===== src/rtl/sddr_port_arbiter.sv =====
// Round-robin arbiter sharing the sddr controller data command/response port among NUM_PORTS requesters.
// Define SDDR_ARB_FIXED_PRIORITY_EN to replace round-robin with lowest-index-wins priority.
module sddr_port_arbiter #(
  parameter int unsigned NUM_PORTS   = 4,
  parameter int unsigned ADDR_BITS   = 27,
  parameter int unsigned DATA_BITS   = 128,
  parameter int unsigned RSP_TIMEOUT = 1024
) (
  input  logic                           cpu_clock_i,
  input  logic                           cpu_reset_n_i,
  input  logic [NUM_PORTS-1:0]           req_valid_i,
  input  logic [NUM_PORTS-1:0]           req_write_i,
  input  logic [NUM_PORTS*ADDR_BITS-1:0] req_address_i,
  input  logic [NUM_PORTS*DATA_BITS-1:0] req_data_i,
  output logic [NUM_PORTS-1:0]           req_ack_o,
  output logic [NUM_PORTS-1:0]           rsp_ready_o,
  output logic                           rsp_error_o,
  output logic [DATA_BITS-1:0]           rsp_data_o,
  output logic                           mem_cmd_valid_o,
  output logic [ADDR_BITS-1:0]           mem_cmd_address_o,
  output logic                           mem_cmd_write_o,
  output logic [DATA_BITS-1:0]           mem_cmd_data_o,
  input  logic                           mem_cmd_ack_i,
  input  logic                           mem_rsp_ready_i,
  input  logic [DATA_BITS-1:0]           mem_rsp_data_i,
  output logic                           busy_o
);

  localparam int unsigned PW     = (NUM_PORTS > 1) ? $clog2(NUM_PORTS) : 1;
  localparam int unsigned TW     = (RSP_TIMEOUT > 1) ? $clog2(RSP_TIMEOUT + 1) : 1;
  localparam bit          TMO_EN = (RSP_TIMEOUT != 0);

  typedef enum logic [1:0] {
    IDLE,
    ISSUE,
    WAIT_RSP
  } state_t;

  state_t               state_q;
  state_t               state_d;
  logic [PW-1:0]        owner_q;
  logic [PW-1:0]        winner;
  logic                 win_found;
  logic [NUM_PORTS-1:0] win_onehot;
  logic [NUM_PORTS-1:0] owner_onehot;
  logic                 rsp_prev_q;
  logic                 rsp_edge;
  logic [TW-1:0]        timeout_q;
  logic                 accept;
  logic                 cmd_done;
  logic                 rsp_complete;
  logic                 rsp_expire;

`ifndef SDDR_ARB_FIXED_PRIORITY_EN
  logic [PW-1:0]        last_grant_q;

  function automatic logic [PW-1:0] rr_index(input logic [PW-1:0] base, input int unsigned step);
    int unsigned sum;
    sum = 32'(base) + step;
    return PW'(sum % NUM_PORTS);
  endfunction
`endif

  // Winner selection
  always_comb begin
    winner    = '0;
    win_found = 1'b0;
`ifdef SDDR_ARB_FIXED_PRIORITY_EN
    for (int unsigned i = 0; i < NUM_PORTS; i++) begin
      if (!win_found && req_valid_i[i]) begin
        winner    = PW'(i);
        win_found = 1'b1;
      end
    end
`else
    // scan starts one past the last grant so every port gets a turn
    for (int unsigned k = 1; k <= NUM_PORTS; k++) begin
      if (!win_found && req_valid_i[rr_index(last_grant_q, k)]) begin
        winner    = rr_index(last_grant_q, k);
        win_found = 1'b1;
      end
    end
`endif
  end

  always_comb begin
    win_onehot   = '0;
    owner_onehot = '0;
    if (win_found) win_onehot[winner] = 1'b1;
    owner_onehot[owner_q] = 1'b1;
  end

  assign req_ack_o = (state_q == IDLE) ? win_onehot : '0;
  assign accept    = (state_q == IDLE) && win_found;
  assign cmd_done  = (state_q == ISSUE) && mem_cmd_ack_i;
  assign rsp_edge  = mem_rsp_ready_i && !rsp_prev_q;

  // Next-state logic
  always_comb begin
    state_d      = state_q;
    rsp_complete = 1'b0;
    rsp_expire   = 1'b0;
    unique case (state_q)
      IDLE: begin
        if (win_found) state_d = ISSUE;
      end
      ISSUE: begin
        if (mem_cmd_ack_i) state_d = mem_cmd_write_o ? IDLE : WAIT_RSP;
      end
      WAIT_RSP: begin
        // a response edge on the expiry cycle still counts as a good completion
        if (rsp_edge) begin
          rsp_complete = 1'b1;
          state_d      = IDLE;
        end else if (TMO_EN && (timeout_q == TW'(1))) begin
          rsp_expire = 1'b1;
          state_d    = IDLE;
        end
      end
      default: state_d = IDLE;
    endcase
  end

  always_ff @(posedge cpu_clock_i or negedge cpu_reset_n_i) begin
    if (!cpu_reset_n_i) begin
      state_q           <= IDLE;
      owner_q           <= '0;
      rsp_prev_q        <= 1'b0;
      timeout_q         <= '0;
      busy_o            <= 1'b0;
      mem_cmd_valid_o   <= 1'b0;
      mem_cmd_address_o <= '0;
      mem_cmd_write_o   <= 1'b0;
      mem_cmd_data_o    <= '0;
      rsp_ready_o       <= '0;
      rsp_error_o       <= 1'b0;
      rsp_data_o        <= '0;
    end else begin
      state_q     <= state_d;
      busy_o      <= (state_d != IDLE);
      rsp_prev_q  <= mem_rsp_ready_i;
      rsp_ready_o <= '0;
      rsp_error_o <= 1'b0;

      if (accept) begin
        mem_cmd_valid_o   <= 1'b1;
        mem_cmd_address_o <= req_address_i[32'(winner)*ADDR_BITS +: ADDR_BITS];
        mem_cmd_write_o   <= req_write_i[winner];
        mem_cmd_data_o    <= req_data_i[32'(winner)*DATA_BITS +: DATA_BITS];
        owner_q           <= winner;
      end

      if (cmd_done) begin
        mem_cmd_valid_o <= 1'b0;
        if (!mem_cmd_write_o && TMO_EN) timeout_q <= TW'(RSP_TIMEOUT);
      end

      if (state_q == WAIT_RSP && timeout_q != '0) timeout_q <= timeout_q - TW'(1);

      if (rsp_complete) begin
        rsp_ready_o <= owner_onehot;
        rsp_data_o  <= mem_rsp_data_i;
        timeout_q   <= '0;
      end else if (rsp_expire) begin
        rsp_ready_o <= owner_onehot;
        rsp_error_o <= 1'b1;
        rsp_data_o  <= '0;
      end
    end
  end

`ifndef SDDR_ARB_FIXED_PRIORITY_EN
  always_ff @(posedge cpu_clock_i or negedge cpu_reset_n_i) begin
    if (!cpu_reset_n_i) begin
      last_grant_q <= PW'(NUM_PORTS - 1);
    end else if (accept) begin
      last_grant_q <= winner;
    end
  end
`endif

endmodule


===== config.mk =====
export PLATFORM = ihp-sg13g2
export DESIGN_NAME = sddr_port_arbiter
export DESIGN_NICKNAME = d
export VERILOG_FILES = /design/src/rtl/sddr_port_arbiter.sv
export SDC_FILE = /design/constraint.sdc
export NUM_CORES = 1
export LEC_CHECK = 0
export BUFFER_PORTS_ARGS = -buffer_cell sg13g2_buf_2
export CORE_MARGIN = 22
export CORE_UTILIZATION = 30
export DETAILED_ROUTE_END_ITERATION = 6
export PLACE_DENSITY = 0.6
export RECOVER_POWER = 50
export REMOVE_ABC_BUFFERS = 1
export SYNTH_ARGS = -nofsm -noshare
export SYNTH_HDL_FRONTEND = slang
export SYNTH_SLANG_ARGS = --single-unit

===== constraint.sdc =====
create_clock -name cpu_clock_i -period 2.4 [get_ports cpu_clock_i]
set_input_delay 0.36 -clock cpu_clock_i [delete_from_list [all_inputs] [get_ports cpu_clock_i]]
set_output_delay 0.36 -clock cpu_clock_i [all_outputs]
set_load 0.02 [all_outputs]

==> impl_results.html, run 1 <==
<table>
<tr><th>Metric</th><th>Value</th></tr>
<tr><th colspan="2">Drt</th></tr>
<tr><td>Number of nets with antenna violations after routing</td><td>0</td></tr>
<tr><td>Pre-antenna DRT Iters</td><td>5</td></tr>
<tr><td>Sum of Metal3 wire segment lengths after detailed routing</td><td>73180 um</td></tr>
<tr><td>DR vias/cell</td><td>~6</td></tr>
<tr><td>Wire length on Metal4</td><td>just under 6000 um</td></tr>
<tr><td>Vias</td><td>roughly 24000</td></tr>
<tr><td>WL Metal2</td><td>76420 um</td></tr>
<tr><td>Iter 0 DRT Violations</td><td>~1600</td></tr>
<tr><td>Per-cell routed wire length</td><td>~40 um</td></tr>
<tr><td>Remaining routing DRC violations</td><td>0</td></tr>
<tr><td>Routed wire length</td><td>between 150000 and 200000 um</td></tr>
<tr><th colspan="2">Worst setup path</th></tr>
<tr><td>Reg-to-reg startpoint</td><td>last_grant_q[1]</td></tr>
<tr><td>Setup slack on the worst flop-to-flop path</td><td>roughly 500 ps</td></tr>
<tr><td>Critical path class</td><td>reg2out</td></tr>
<tr><td>Cell family contributing the most delay on the critical path</td><td>simple AND/OR/NAND/NOR gates</td></tr>
<tr><td>Cell breakdown of the critical path</td><td>buf_1 -&gt; a21o_1 -&gt; nand3b_1 -&gt; nand2_1 -&gt; nor2_1 -&gt; buf_2</td></tr>
<tr><td>Delay of the slowest cell on the worst path</td><td>roughly 500 ps</td></tr>
<tr><td>Crit Path Max Fanout</td><td>7</td></tr>
<tr><td>Capturing point of the worst reg2reg path</td><td>mem_cmd_data_o[83]</td></tr>
<tr><td>Arrival time worst endpoint</td><td>1600 ps</td></tr>
<tr><td>Critical Path RT</td><td>just over 2000 ps</td></tr>
<tr><td>Kind of start point of the critical path</td><td>register</td></tr>
<tr><td>Reg2reg path depth</td><td>9</td></tr>
<tr><td>Buffering stage count on the worst path with inverters included</td><td>2</td></tr>
<tr><td>Endpoint class of the critical path</td><td>output port</td></tr>
<tr><td>Slowest library cell on the worst path</td><td>nand3b_1</td></tr>
<tr><th colspan="2">Min path</th></tr>
<tr><td>Path category of the worst min-delay check</td><td>in2reg</td></tr>
<tr><td>Hold Crit Depth</td><td>1</td></tr>
<tr><td>Endpoint, Worst Hold</td><td>rsp_prev_q</td></tr>
<tr><td>Worst Min Path Start</td><td>mem_rsp_ready_i</td></tr>
<tr><th colspan="2">Clock tree</th></tr>
<tr><td>Count of buffers added by post-CTS timing repair for setup</td><td>0</td></tr>
<tr><td>Clock Tree Buf Depth</td><td>3</td></tr>
<tr><td>CTS clk-pin slew, worst paths</td><td>approximately 30 ps</td></tr>
<tr><td>CTS H-tree depth</td><td>3</td></tr>
<tr><td>Count of hold-fix buffers inserted at cts</td><td>0</td></tr>
<tr><td>Clock Tree Root</td><td>buf_16</td></tr>
<tr><td>Num CTS Buffers</td><td>48</td></tr>
<tr><td>PostCTS Resize Cnt</td><td>0</td></tr>
<tr><td>Later-pin clock latency in the skew report</td><td>between 200 and 300 ps</td></tr>
<tr><td>TritonCTS clock tree</td><td>done</td></tr>
<tr><td>Number of sinks driven by the clock tree</td><td>just over 300</td></tr>
<tr><th colspan="2">Die</th></tr>
<tr><td>Die area</td><td>about 160000 um2</td></tr>
<tr><td>Total number of tap cells</td><td>0</td></tr>
<tr><td>Horizontal die dimension</td><td>between 400 and 500 um</td></tr>
<tr><td>I/O pin count</td><td>1055</td></tr>
<tr><td>Chip Height</td><td>roughly 400 um</td></tr>
<tr><td>Number of cell rows</td><td>between 90 and 100</td></tr>
<tr><td>Starting density of the core</td><td>~30%</td></tr>
<tr><td>Floorplan core area</td><td>around 130000 um2</td></tr>
<tr><th colspan="2">Layout</th></tr>
<tr><td>Fill count</td><td>approximately 8400</td></tr>
<tr><td>Area used by multi-input combinational logic</td><td>roughly 18000 um2</td></tr>
<tr><td>Final layout net count</td><td>roughly 4700</td></tr>
<tr><td>Design area</td><td>between 40000 and 50000 um2</td></tr>
<tr><td>Antenna cells</td><td>0</td></tr>
<tr><td>Share of cells above drive strength 1</td><td>a little under a quarter</td></tr>
<tr><td>Growth of design area from synthesis to finish</td><td>28.63%</td></tr>
<tr><td>Commonest non-fill, non-tap cells in the layout</td><td>buf_2 (862), buf_1 (578), o21ai_1 (556)</td></tr>
<tr><td>Most frequent standard cell in the layout excluding fill and tap cells</td><td>buf_2</td></tr>
<tr><td>Final core utilization</td><td>just under 40%</td></tr>
<tr><td>FF/Latch Area</td><td>around 15000 um2</td></tr>
<tr><th colspan="2">Power</th></tr>
<tr><td>P_leak</td><td>5090 nW</td></tr>
<tr><td>Portion of total power attributed to the clock network</td><td>16.8%</td></tr>
<tr><td>Net Switching</td><td>approximately 10 mW</td></tr>
<tr><td>Design internal power</td><td>between 15 and 20 mW</td></tr>
<tr><td>Portion of total power attributed to sequential cells</td><td>between 40% and 50%</td></tr>
<tr><td>Power density over the cells</td><td>roughly 570 nW/um2</td></tr>
<tr><td>Switch share</td><td>approximately 36%</td></tr>
<tr><td>Logic pwr share</td><td>between 40% and 50%</td></tr>
<tr><td>Maximum resistive drop on vdd</td><td>15.36 mV</td></tr>
<tr><th colspan="2">STA</th></tr>
<tr><td>Final setup violation count</td><td>0</td></tr>
<tr><td>Slew at the pin with the worst max-slew slack</td><td>596.5 ps</td></tr>
<tr><td>Maximum achievable frequency</td><td>511.1 MHz</td></tr>
<tr><td>Final-layout worst hold slack</td><td>~190 ps</td></tr>
<tr><td>Worst clock skew</td><td>9.923 ps</td></tr>
<tr><td>Max-fanout violation count</td><td>0</td></tr>
<tr><td>Setup repair after global routing missed its margin</td><td>false</td></tr>
<tr><td>Final critical delay including setup and external delays</td><td>between 1500 and 2000 ps</td></tr>
<tr><td>Max-Slew Margin vs Limit</td><td>between 70% and 80%</td></tr>
<tr><td>Post-layout worst setup margin</td><td>about 440 ps</td></tr>
<tr><td>Final slew viol count</td><td>0</td></tr>
<tr><td>Final Hold Violating Endpoints</td><td>0</td></tr>
<tr><td>Tcrit/Tclk final</td><td>81.52%</td></tr>
<tr><th colspan="2">Global routing</th></tr>
<tr><td>Total track usage</td><td>~12%</td></tr>
<tr><td>Wire length of the first global-routing pass</td><td>210100 um</td></tr>
<tr><td>Final global-route overflow total</td><td>0</td></tr>
<tr><td>Number of antenna violations at the first check in global routing</td><td>3</td></tr>
<tr><td>Maximum number of pins on one net before global-route repair</td><td>9</td></tr>
<tr><td>Number of global-route vias before repair</td><td>24263</td></tr>
<tr><th colspan="2">Synth</th></tr>
<tr><td>Avg Cell Area, Syn</td><td>around 14 um2</td></tr>
<tr><td>Flops &amp; latches, synth</td><td>between 300 and 400</td></tr>
<tr><td>Library cell with the largest summed area after synthesis</td><td>dfrbpq_1</td></tr>
<tr><td>Share of the synthesized area in the top cell type</td><td>roughly two fifths</td></tr>
<tr><td>Post-synth cell types</td><td>30</td></tr>
<tr><td>Synth Instances</td><td>~2700</td></tr>
<tr><td>Area of the mapped netlist</td><td>between 30000 and 40000 um2</td></tr>
<tr><td>Number of warnings issued by yosys</td><td>1</td></tr>
<tr><td>Primary FF master, synth</td><td>dfrbpq_1</td></tr>
<tr><td>Main area contributors after synthesis</td><td>dfrbpq_1 (39%), o21ai_1 (13%), mux2_1 (7.4%), nand2_1 (7.0%), inv_1 (4.5%)</td></tr>
<tr><td>Register area share after synthesis</td><td>around 39%</td></tr>
<tr><th colspan="2">Job</th></tr>
<tr><td>Max_cap viols</td><td>0</td></tr>
<tr><th colspan="2">Status</th></tr>
<tr><td>Status</td><td>complete, no violations</td></tr>
<tr><th colspan="2">Placement</th></tr>
<tr><td>Input/output buffers</td><td>~1100</td></tr>
<tr><td>Setup Slack @ Placement</td><td>around 270 ps</td></tr>
<tr><td>Placed instance area</td><td>approximately 48000 um2</td></tr>
<tr><td>GPL Wtd Cong</td><td>around 0.68</td></tr>
<tr><td>HPWL after detailed placement</td><td>around 130000 um</td></tr>
</table>
worst reg2reg max path, stage by stage (launching register included):
cell and delay [ps]:
dfrbpq_1 240, buf_1 180, a21o_1 110, nand3b_1 490, buf_4 250, buf_2 100, buf_1 150, nand3_1 80
a21oi_1 60, a21o_1 110
final cells by class:
type | count | area share [%]
multi-input cells | 1853 | 36.30
flip-flops and latches | 309 | 30.61
repair buffers | 1459 | 25.05
clock buffers | 50 | 4.542
inverters | 318 | 3.500
synth_stat cells (2+ instances only):
library cell / count
nand3b_1: 3
buf_16: 22
buf_2: 112
inv_1: 318
nand4_1: 3
nor2_1: 123
o21ai_1: 556
nor2b_1: 54
a221oi_1: 57
buf_1: 46
mux2_1: 156
nand2_1: 372
dfrbpq_1: 309
nor4_1: 4
or4_1: 2
nor3_1: 108
or2_1: 6
nand2b_1: 108
buf_4: 16
nor2_2: 2
buf_8: 44
a21oi_1: 66
nor3_2: 3
and2_1: 105
nand3_1: 54
a21o_1: 67
metrics by stage:
stage               total power, mW  instances  setup TNS (ps)
global placement              23.62       3938               0
CTS                           28.47       3989               0
detailed placement            23.73       3939               0
finish                        28.07       3989               0
floorplan                     19.72       2480        -1292380
global route                  29.56       3989               0
power by group through the flow:
stage	Sequential [mW]	Combinational [mW]	Clock (mW)
after floorplan	12.5	7.21	0
after global placement	11.3	12.3	0
after detailed placement	11.4	12.4	0
after CTS	11.3	12.4	4.74
after global routing	11.5	13.1	4.94
final	11.3	12.0	4.72
state kept, by name (all words and copies together) (netlist names):
name / count
rsp_error_o: 1
mem_cmd_data_o: 128
mem_cmd_address_o: 27
busy_o: 1
owner_q: 2
rsp_data_o: 128
mem_cmd_valid_o: 1
rsp_ready_o: 4
state_q: 2
timeout_q: 11
mem_cmd_write_o: 1
rsp_prev_q: 1
last_grant_q: 2
worst max path at each step:
stage	endpoint	from	depth (start not counted)	slack [ps]
floorplan	req_ack_o[0]	last_grant_q[1]	3	-7500
global placement	mem_cmd_data_o[96]	req_valid_i[1]	9	310
detailed placement	mem_cmd_address_o[5]	req_valid_i[3]	9	270
CTS	req_ack_o[1]	last_grant_q[1]	6	230
global route	req_ack_o[1]	last_grant_q[1]	6	130
finish	req_ack_o[1]	last_grant_q[1]	6	440
layer usage:
metal | GRT usage (%) | part of all wire, % | vias to the layer above
Metal5 | 0.05069 | 0.25 | -
Metal4 | 0.2832 | 3.8 | 28
Metal3 | 20.08 | 47 | 730
Metal2 | 28.44 | 49 | 11436
Metal1 | - | - | 11734
cells by family after synthesis:
group / after synthesis / share of synthesized area (%)
compound gates: 747 / 19.07
buf+inv: 558 / 13.91
flops: 309 / 39.37
simple gates: 950 / 20.29
mux: 156 / 7.362
Power figures use the tool's default switching activity.
==> run 2: changes to the inputs <==
- ABC_AREA: unset -> 1
- PLACE_DENSITY: 0.6 -> 0.61
- clock period: 2.4 -> 2 ns (I/O delays scaled with it)
==> run 2 against run 1 <==
  * Sequential share of layout area is 1.2 points higher
  * Register-to-register slack worse by 400 ps
  * Die area is 7.0% lower
  * First-iteration DRC count is 16% lower
  * Utilization is 1.8 points higher
  * Worst setup slack worse by 350 ps
  * Via count is 12% lower
  * Largest cell class unchanged
==> impl_results.html, run 2 <==
<table>
<tr><th>Metric</th><th>Value</th></tr>
<tr><th colspan="2">Drt</th></tr>
<tr><td>Remaining routing DRC violations</td><td>0 (unchanged)</td></tr>
<tr><td>Number of nets with antenna violations after routing</td><td>0 (unchanged)</td></tr>
<tr><td>DR vias/cell</td><td>5.638 (-6.0%)</td></tr>
<tr><td>Per-cell routed wire length</td><td>38.55 um (-1.3%)</td></tr>
<tr><td>Pre-antenna DRT Iters</td><td>5 (unchanged)</td></tr>
<tr><td>Iter 0 DRT Violations</td><td>1319 (-16%)</td></tr>
<tr><td>Vias</td><td>20944 (-12%)</td></tr>
<tr><td>Routed wire length</td><td>143200 um (-8.1%)</td></tr>
<tr><th colspan="2">STA</th></tr>
<tr><td>Slew at the pin with the worst max-slew slack</td><td>311.9 ps (-284.6 ps)</td></tr>
<tr><td>Max-Slew Margin vs Limit</td><td>87.56% (+11 points)</td></tr>
<tr><td>Setup repair after global routing missed its margin</td><td>true</td></tr>
<tr><td>Final Hold Violating Endpoints</td><td>0 (unchanged)</td></tr>
<tr><td>Max-fanout violation count</td><td>0 (unchanged)</td></tr>
<tr><td>Tcrit/Tclk final</td><td>between 90% and 100%</td></tr>
<tr><td>Final slew viol count</td><td>0 (unchanged)</td></tr>
<tr><td>Final setup violation count</td><td>0 (unchanged)</td></tr>
<tr><td>Maximum achievable frequency</td><td>between 500 and 600 MHz</td></tr>
<tr><td>Worst clock skew</td><td>11.87 ps (+1.943 ps)</td></tr>
<tr><td>Final critical delay including setup and external delays</td><td>~1900 ps</td></tr>
<tr><th colspan="2">Worst setup path</th></tr>
<tr><td>Cell family contributing the most delay on the critical path</td><td>simple AND/OR/NAND/NOR gates</td></tr>
<tr><td>Cell breakdown of the critical path</td><td>buf_8 -&gt; inv_16 -&gt; nand2_1 -&gt; nand2_2 -&gt; nor2_2 -&gt; nand4_1 -&gt; nand3_1 -&gt; buf_8 -&gt; buf_1 -&gt; buf_8 -&gt; buf_1 -&gt; buf_1 -&gt; nand3_1 -&gt; nand3_1 -&gt; nor2b_2 -&gt; nor2b_2</td></tr>
<tr><td>Crit Path Max Fanout</td><td>8 (+1)</td></tr>
<tr><td>Critical Path RT</td><td>2160 ps (+120 ps)</td></tr>
<tr><td>Delay of the slowest cell on the worst path</td><td>210 ps (-280 ps)</td></tr>
<tr><td>Setup slack on the worst flop-to-flop path</td><td>100 ps (-400 ps)</td></tr>
<tr><td>Slowest library cell on the worst path</td><td>dfrbpq_2</td></tr>
<tr><td>Kind of start point of the critical path</td><td>register</td></tr>
<tr><td>Endpoint class of the critical path</td><td>register</td></tr>
<tr><td>Buffering stage count on the worst path with inverters included</td><td>7 (+5)</td></tr>
<tr><td>Critical path class</td><td>reg2reg</td></tr>
<tr><td>Arrival time worst endpoint</td><td>2060 ps (+460 ps)</td></tr>
<tr><th colspan="2">Global routing</th></tr>
<tr><td>Maximum number of pins on one net before global-route repair</td><td>9 (unchanged)</td></tr>
<tr><td>Metal2 capacity usage during global routing</td><td>26.79% (-1.6 points)</td></tr>
<tr><td>Final global-route overflow total</td><td>0 (unchanged)</td></tr>
<tr><td>Number of global-route vias before repair</td><td>21796 (-10%)</td></tr>
<tr><td>Most used routing layer</td><td>Metal2</td></tr>
<tr><td>Metal3 Use GR</td><td>20.78% (+0.70 points)</td></tr>
<tr><td>Number of antenna violations at the first check in global routing</td><td>1 (-2)</td></tr>
<tr><td>Metal4 Use GR</td><td>0.06203% (-0.22 points)</td></tr>
<tr><td>Wire length of the first global-routing pass</td><td>190400 um (-9.4%)</td></tr>
<tr><td>Total track usage</td><td>11.78% (-0.24 points)</td></tr>
<tr><th colspan="2">Placement</th></tr>
<tr><td>Input/output buffers</td><td>1054 (unchanged)</td></tr>
<tr><td>Dpl cells</td><td>3649 (-7.4%)</td></tr>
<tr><td>GPL Wtd Cong</td><td>0.6740 (-1.3%)</td></tr>
<tr><td>HPWL after detailed placement</td><td>125400 um (-6.9%)</td></tr>
<tr><th colspan="2">Synth</th></tr>
<tr><td>Primary FF master, synth</td><td>dfrbpq_1</td></tr>
<tr><td>Number of warnings issued by yosys</td><td>1 (unchanged)</td></tr>
<tr><td>Flops &amp; latches, synth</td><td>309 (unchanged)</td></tr>
<tr><td>Area of the mapped netlist</td><td>35450 um2 (-7.8%)</td></tr>
<tr><td>Synth Instances</td><td>2400 (-12%)</td></tr>
<tr><td>Avg Cell Area, Syn</td><td>14.77 um2 (+4.5%)</td></tr>
<tr><td>Leading cell types by count after synthesis</td><td>nand3_1 (474), dfrbpq_1 (309), nand2_1 (256), nor2b_1 (248), nor2_1 (169)</td></tr>
<tr><td>Register area share after synthesis</td><td>42.70% (+3.3 points)</td></tr>
<tr><td>Most frequent cell after synthesis</td><td>nand3_1</td></tr>
<tr><td>Main area contributors after synthesis</td><td>dfrbpq_1 (43%), nand3_1 (12%), nor2b_1 (6.3%), nor2b_2 (5.4%), nand2_1 (5.2%)</td></tr>
<tr><td>Share of the synthesized area in the top cell type</td><td>42.70% (+3.3 points)</td></tr>
<tr><td>Library cell with the largest summed area after synthesis</td><td>dfrbpq_1</td></tr>
<tr><td>Post-synth cell types</td><td>29 (-3.3%)</td></tr>
<tr><th colspan="2">Clock tree</th></tr>
<tr><td>Clock Tree Buf Depth</td><td>3 (unchanged)</td></tr>
<tr><td>TritonCTS clock tree</td><td>done</td></tr>
<tr><td>Clock Tree Root</td><td>buf_16</td></tr>
<tr><td>Number of sinks driven by the clock tree</td><td>309 (unchanged)</td></tr>
<tr><td>Num CTS Buffers</td><td>48 (unchanged)</td></tr>
<tr><td>Later-pin clock latency in the skew report</td><td>280 ps (about the same)</td></tr>
<tr><td>CTS clk-pin slew, worst paths</td><td>20 ps (about the same)</td></tr>
<tr><td>CTS H-tree depth</td><td>3 (unchanged)</td></tr>
<tr><th colspan="2">Die</th></tr>
<tr><td>I/O pin count</td><td>1055 (unchanged)</td></tr>
<tr><td>Die area</td><td>150300 um2 (-7.0%)</td></tr>
<tr><td>Total number of tap cells</td><td>0 (unchanged)</td></tr>
<tr><td>Starting density of the core</td><td>30.36% (+0.10 points)</td></tr>
<tr><td>Floorplan core area</td><td>116800 um2 (-8.1%)</td></tr>
<tr><td>Number of cell rows</td><td>90 (-4.3%)</td></tr>
<tr><td>Horizontal die dimension</td><td>387.7 um (-3.5%)</td></tr>
<tr><td>Chip Height</td><td>387.7 um (-3.5%)</td></tr>
<tr><th colspan="2">Layout</th></tr>
<tr><td>Commonest non-fill, non-tap cells in the layout</td><td>buf_2 (944), nand3_1 (474), buf_1 (438)</td></tr>
<tr><td>Non-filler instance count after layout</td><td>3715 (-6.9%)</td></tr>
<tr><td>Antenna cells</td><td>0 (unchanged)</td></tr>
<tr><td>Share of cells above drive strength 1</td><td>36.90% (+13 points)</td></tr>
<tr><td>Growth of design area from synthesis to finish</td><td>34.15%</td></tr>
<tr><td>Final layout net count</td><td>4475 (-5.8%)</td></tr>
<tr><td>Most frequent standard cell in the layout excluding fill and tap cells</td><td>buf_2</td></tr>
<tr><td>Regs by FF count</td><td>mem_cmd_data_o (128), rsp_data_o (128), mem_cmd_address_o (27)</td></tr>
<tr><td>Fill count</td><td>7631 (-9.7%)</td></tr>
<tr><th colspan="2">Job</th></tr>
<tr><td>Max_cap viols</td><td>0 (unchanged)</td></tr>
<tr><th colspan="2">Min path</th></tr>
<tr><td>Path category of the worst min-delay check</td><td>in2reg</td></tr>
<tr><th colspan="2">Status</th></tr>
<tr><td>Status</td><td>complete, no violations</td></tr>
</table>
run 2: changes by cell type after synthesis, sizes merged, moves of 57 or more:
cell	previous run	this run
a221oi	57	0
o21ai	556	145
a21o	67	4
nand3	54	474
and2	105	0
nor2b	55	399
buf	240	180
inv	318	158
nor3	111	12
nor2	125	223
mux2	156	0
run 2: per-stage QoR:
stage                     hold slack, ps  instance area (um2)  util (%)  setup TNS (ps)  setup WS [ps]
after detailed placement           261.0                45310     38.80          -9.389         -9.389
after CTS                          63.85                47680     40.84               0          8.821
after global placement             254.9                45290     38.79               0          125.5
final                              128.0                47550     40.73               0          97.14
after global routing               61.18                47550     40.73          -34.85         -12.43
after floorplan                    249.0                32140         -        -1074240          -5071
run 2: routing by layer:
layer	routed length, um	vias up
Metal1	-	10564
Metal2	69690	9835
Metal3	69220	521
Metal4	4076	24
Metal5	215	-
run 2: worst register-to-register path, stage delays in order (launching register included):
cell and delay [ps]:
dfrbpq_2 210, buf_8 90, inv_16 30, nand2_1 50
nand2_2 70, nor2_2 110, nand4_1 190, nand3_1 130
buf_8 110, buf_1 90, buf_8 90, buf_1 160
buf_1 200, nand3_1 130, nand3_1 80, nor2b_2 40
nor2b_2 40
run 2: kinds of logic (layout without fill, tap and decap cells):
logic type	Yosys count	after routing	synth area share, %
AO/OA/AOI/OAI	193	193	5.446
XOR/XNOR	3	3	0.1228
flip-flops	309	309	42.70
AND/OR/NAND/NOR	1557	1557	39.88
buffers and inverters	338	1653	11.85
run 2: worst paths after layout:
kind                            cells after the start       startpoint                  to
min in group asynchronous                           2    cpu_reset_n_i  mem_cmd_data_o[13]
worst max-delay path                               16  last_grant_q[0]   mem_cmd_data_o[4]
max in group asynchronous                           4    cpu_reset_n_i      rsp_data_o[69]
worst min register to register                      1       owner_q[1]      rsp_ready_o[0]
worst max register to register                     16  last_grant_q[0]   mem_cmd_data_o[4]
worst min-delay path                                1  mem_rsp_ready_i          rsp_prev_q
run 2: what timing repair did:
action,CTS,global route
hold buffers,0,0
gates resized for setup,10,33
setup buffers,7,9
setup endpoints to repair,9,23
pin swaps,3,12
run 2: final cells by class:
type	count	area, um2	area share [%]
Clock buffer	50	2246	4.724
Inverter	158	894.5	1.881
Multi-Input combinational cell	1753	16140	33.95
Sequential cell	309	15140	31.84
Timing Repair Buffer	1445	13130	27.61
Power of run 2 is not shown: default switching activity piles up to over one toggle a cycle in this logic, so the estimate is an artifact.
==> run 3: changes to the inputs <==
- PLACE_DENSITY: 0.61 -> 0.52
==> run 3 against run 2 <==
  * Via count is 1.4% lower
  * Final cell count up 0.38%
  * Hold slack worse by 8.3 ps
  * Worst setup slack worse by 25 ps
  * Clock skew down 1.7 ps
  * Register-to-register slack better by 20 ps
  * Sequential share of layout area fell by 0.13 points
  * Design area grew 0.40%
  * Die area unchanged
  * Global-route usage increased by 0.27 points
  * Largest cell class unchanged
  * Highest routed layer unchanged
==> impl_results.html, run 3 (synthesis results as in run 2) <==
<table>
<tr><th>Metric</th><th>Value</th></tr>
<tr><th colspan="2">Drt</th></tr>
<tr><td>Routed wire length</td><td>145500 um (+1.6%)</td></tr>
<tr><td>Wire length on Metal4</td><td>2136 um (-48%)</td></tr>
<tr><td>Vias</td><td>20658 (-1.4%)</td></tr>
<tr><td>DR vias/cell</td><td>5.540 (-1.7%)</td></tr>
<tr><td>Per-cell routed wire length</td><td>39.02 um (+1.2%)</td></tr>
<tr><td>Sum of Metal3 wire segment lengths after detailed routing</td><td>71590 um (+3.4%)</td></tr>
<tr><td>Top sig layer</td><td>Metal5</td></tr>
<tr><td>Iter 0 DRT Violations</td><td>946 (-28%)</td></tr>
<tr><td>Number of nets with antenna violations after routing</td><td>0 (unchanged)</td></tr>
<tr><td>Remaining routing DRC violations</td><td>0 (unchanged)</td></tr>
<tr><td>WL Metal2</td><td>71690 um (+2.9%)</td></tr>
<tr><td>Pre-antenna DRT Iters</td><td>5 (unchanged)</td></tr>
<tr><th colspan="2">Layout</th></tr>
<tr><td>Most frequent standard cell in the layout excluding fill and tap cells</td><td>buf_2</td></tr>
<tr><td>Share of cells above drive strength 1</td><td>35.91% (-1.0 points)</td></tr>
<tr><td>Growth of design area from synthesis to finish</td><td>34.68%</td></tr>
<tr><td>Final layout net count</td><td>4489 (+0.31%)</td></tr>
<tr><td>Commonest non-fill, non-tap cells in the layout</td><td>buf_2 (897), buf_1 (486), nand3_1 (474)</td></tr>
<tr><td>Final core utilization</td><td>40.89% (+0.16 points)</td></tr>
<tr><td>Regs by FF count</td><td>mem_cmd_data_o (128), rsp_data_o (128), mem_cmd_address_o (27)</td></tr>
<tr><td>Antenna cells</td><td>0 (unchanged)</td></tr>
<tr><th colspan="2">Clock tree</th></tr>
<tr><td>CTS clk-pin slew, worst paths</td><td>30 ps (about the same)</td></tr>
<tr><td>Clock Tree Buf Depth</td><td>3 (unchanged)</td></tr>
<tr><td>Number of sinks driven by the clock tree</td><td>309 (unchanged)</td></tr>
<tr><td>TritonCTS clock tree</td><td>done</td></tr>
<tr><td>Num CTS Buffers</td><td>48 (unchanged)</td></tr>
<tr><td>Later-pin clock latency in the skew report</td><td>280 ps (about the same)</td></tr>
<tr><td>CTS H-tree depth</td><td>3 (unchanged)</td></tr>
<tr><td>Clock Tree Root</td><td>buf_16</td></tr>
<tr><td>Count of hold-fix buffers inserted at cts</td><td>0 (unchanged)</td></tr>
<tr><th colspan="2">Die</th></tr>
<tr><td>Number of cell rows</td><td>90 (unchanged)</td></tr>
<tr><td>I/O pin count</td><td>1055 (unchanged)</td></tr>
<tr><td>Starting density of the core</td><td>30.36% (unchanged)</td></tr>
<tr><td>Horizontal die dimension</td><td>387.7 um (unchanged)</td></tr>
<tr><td>Die area</td><td>150300 um2 (unchanged)</td></tr>
<tr><td>Chip Height</td><td>387.7 um (unchanged)</td></tr>
<tr><td>Total number of tap cells</td><td>0 (unchanged)</td></tr>
<tr><td>Floorplan core area</td><td>116800 um2 (unchanged)</td></tr>
<tr><th colspan="2">Worst setup path</th></tr>
<tr><td>Kind of start point of the critical path</td><td>register</td></tr>
<tr><td>Arrival time worst endpoint</td><td>1630 ps (-430 ps)</td></tr>
<tr><td>Cell breakdown of the critical path</td><td>buf_16 -&gt; inv_16 -&gt; nand2_2 -&gt; nand2_2 -&gt; nor2_2 -&gt; nand4_1 -&gt; nand3_1 -&gt; buf_8 -&gt; buf_1 -&gt; nand2_2 -&gt; buf_8 -&gt; nor2_2 -&gt; buf_2</td></tr>
<tr><td>Critical Path RT</td><td>1700 ps (-460 ps)</td></tr>
<tr><td>Crit Path Max Fanout</td><td>8 (unchanged)</td></tr>
<tr><td>Endpoint class of the critical path</td><td>output port</td></tr>
<tr><td>Cell family contributing the most delay on the critical path</td><td>simple AND/OR/NAND/NOR gates</td></tr>
<tr><td>Critical path class</td><td>reg2out</td></tr>
<tr><td>Delay of the slowest cell on the worst path</td><td>200 ps (about the same)</td></tr>
<tr><td>Slowest library cell on the worst path</td><td>dfrbpq_2</td></tr>
<tr><td>Buffering stage count on the worst path with inverters included</td><td>6 (-1)</td></tr>
<tr><td>Most frequent CP cell</td><td>nand2_2</td></tr>
<tr><th colspan="2">Global routing</th></tr>
<tr><td>Total track usage</td><td>12.04% (+0.27 points)</td></tr>
<tr><td>Number of antenna violations at the first check in global routing</td><td>0 (-1)</td></tr>
<tr><td>Number of global-route vias before repair</td><td>22215 (+1.9%)</td></tr>
<tr><td>Maximum number of pins on one net before global-route repair</td><td>9 (unchanged)</td></tr>
<tr><td>Final global-route overflow total</td><td>0 (unchanged)</td></tr>
<tr><td>Wire length of the first global-routing pass</td><td>194100 um (+2.0%)</td></tr>
<tr><th colspan="2">Placement</th></tr>
<tr><td>HPWL after detailed placement</td><td>126900 um (+1.2%)</td></tr>
<tr><td>Input/output buffers</td><td>1054 (unchanged)</td></tr>
<tr><td>Setup Slack @ Placement</td><td>-203.9 ps (-194.5 ps)</td></tr>
<tr><td>GPL Wtd Cong</td><td>0.6794 (+0.80%)</td></tr>
<tr><th colspan="2">Status</th></tr>
<tr><td>Status</td><td>complete, no violations</td></tr>
<tr><th colspan="2">STA</th></tr>
<tr><td>Slew at the pin with the worst max-slew slack</td><td>315.9 ps (+3.955 ps)</td></tr>
<tr><td>Maximum achievable frequency</td><td>518.7 MHz (-1.3%)</td></tr>
<tr><td>Setup repair after global routing missed its margin</td><td>true</td></tr>
<tr><td>Worst clock skew</td><td>10.21 ps (-1.652 ps)</td></tr>
<tr><td>Final critical delay including setup and external delays</td><td>1928 ps (+25.20 ps)</td></tr>
<tr><td>Final slew viol count</td><td>0 (unchanged)</td></tr>
<tr><td>Tcrit/Tclk final</td><td>96.40% (+1.3 points)</td></tr>
<tr><td>Post-layout worst setup margin</td><td>71.94 ps (-25.20 ps)</td></tr>
<tr><td>Final setup violation count</td><td>0 (unchanged)</td></tr>
<tr><td>Max-fanout violation count</td><td>0 (unchanged)</td></tr>
<tr><td>Final-layout worst hold slack</td><td>119.6 ps (-8.322 ps)</td></tr>
<tr><td>Max-Slew Margin vs Limit</td><td>87.40% (-0.16 points)</td></tr>
<tr><td>Final Hold Violating Endpoints</td><td>0 (unchanged)</td></tr>
<tr><th colspan="2">Min path</th></tr>
<tr><td>Path category of the worst min-delay check</td><td>in2reg</td></tr>
<tr><th colspan="2">Job</th></tr>
<tr><td>Max_cap viols</td><td>0 (unchanged)</td></tr>
</table>
## run 3: cell count changes in the layout (fill, tap and decap cells not counted), sizes merged
cell  previous run  this run
buf           1495      1509
## run 3: per-stage QoR
step | TNS [ps] | std cells | cell area [um2]
3_3_place_gp | 0 | 3656 | 45280
4_1_cts | -10.38 | 3722 | 47760
3_5_place_dp | -9512 | 3658 | 45290
6_report | 0 | 3729 | 47740
5_1_grt | -152.4 | 3729 | 47740
2_1_floorplan | -1074240 | 2220 | 32140
## run 3: worst reg2reg max path: stages, from the launching register on
cell      delay (ps)
dfrbpq_2         200
buf_16            90
inv_16            30
nor2_2            40
nor2_2            80
nand2_2           70
nand2_2           50
nor2_2            40
nand2_2           40
nand3_1          170
buf_8            140
buf_16            80
buf_16            70
buf_2            100
buf_2            150
buf_4            130
nand3_1           50
nand3_1          130
nor2b_1           80
nor2b_1           40
## run 3: area by class of cell
cell class | count | area, um2
Timing Repair Buffer | 1459 | 13300
Inverter | 158 | 892.7
Sequential cell | 309 | 15140
Multi-Input combinational cell | 1753 | 16160
Clock buffer | 50 | 2246
Fill cell | 7744 | 69020
## run 3: worst paths after layout
path                       slack, ps             from  depth (start not counted)                     to
setup / recovery                  70  last_grant_q[0]                         13           req_ack_o[2]
hold / removal                   120  mem_rsp_ready_i                          1             rsp_prev_q
setup reg to reg                 120  last_grant_q[0]                         19  mem_cmd_address_o[11]
hold reg to reg                  270       owner_q[0]                          1         rsp_ready_o[0]
max in group asynchronous        670    cpu_reset_n_i                          4  mem_cmd_address_o[15]
min in group asynchronous        470    cpu_reset_n_i                          1         rsp_data_o[40]
## run 3: timing repair
item                                    in CTS  in global routing
setup buffers                               14                 12
pin swaps                                    4                 22
resized for setup                           21                 50
endpoints found under the setup margin      71                 80
## run 3: metal layers
layer   vias to the layer above  GRT usage, %
Metal1                    10593             -
Metal2                     9707         26.94
Metal3                      340         21.61
Metal4                       18       0.07049
Metal5                        -             0
Power of run 3 is left out for the same reason.
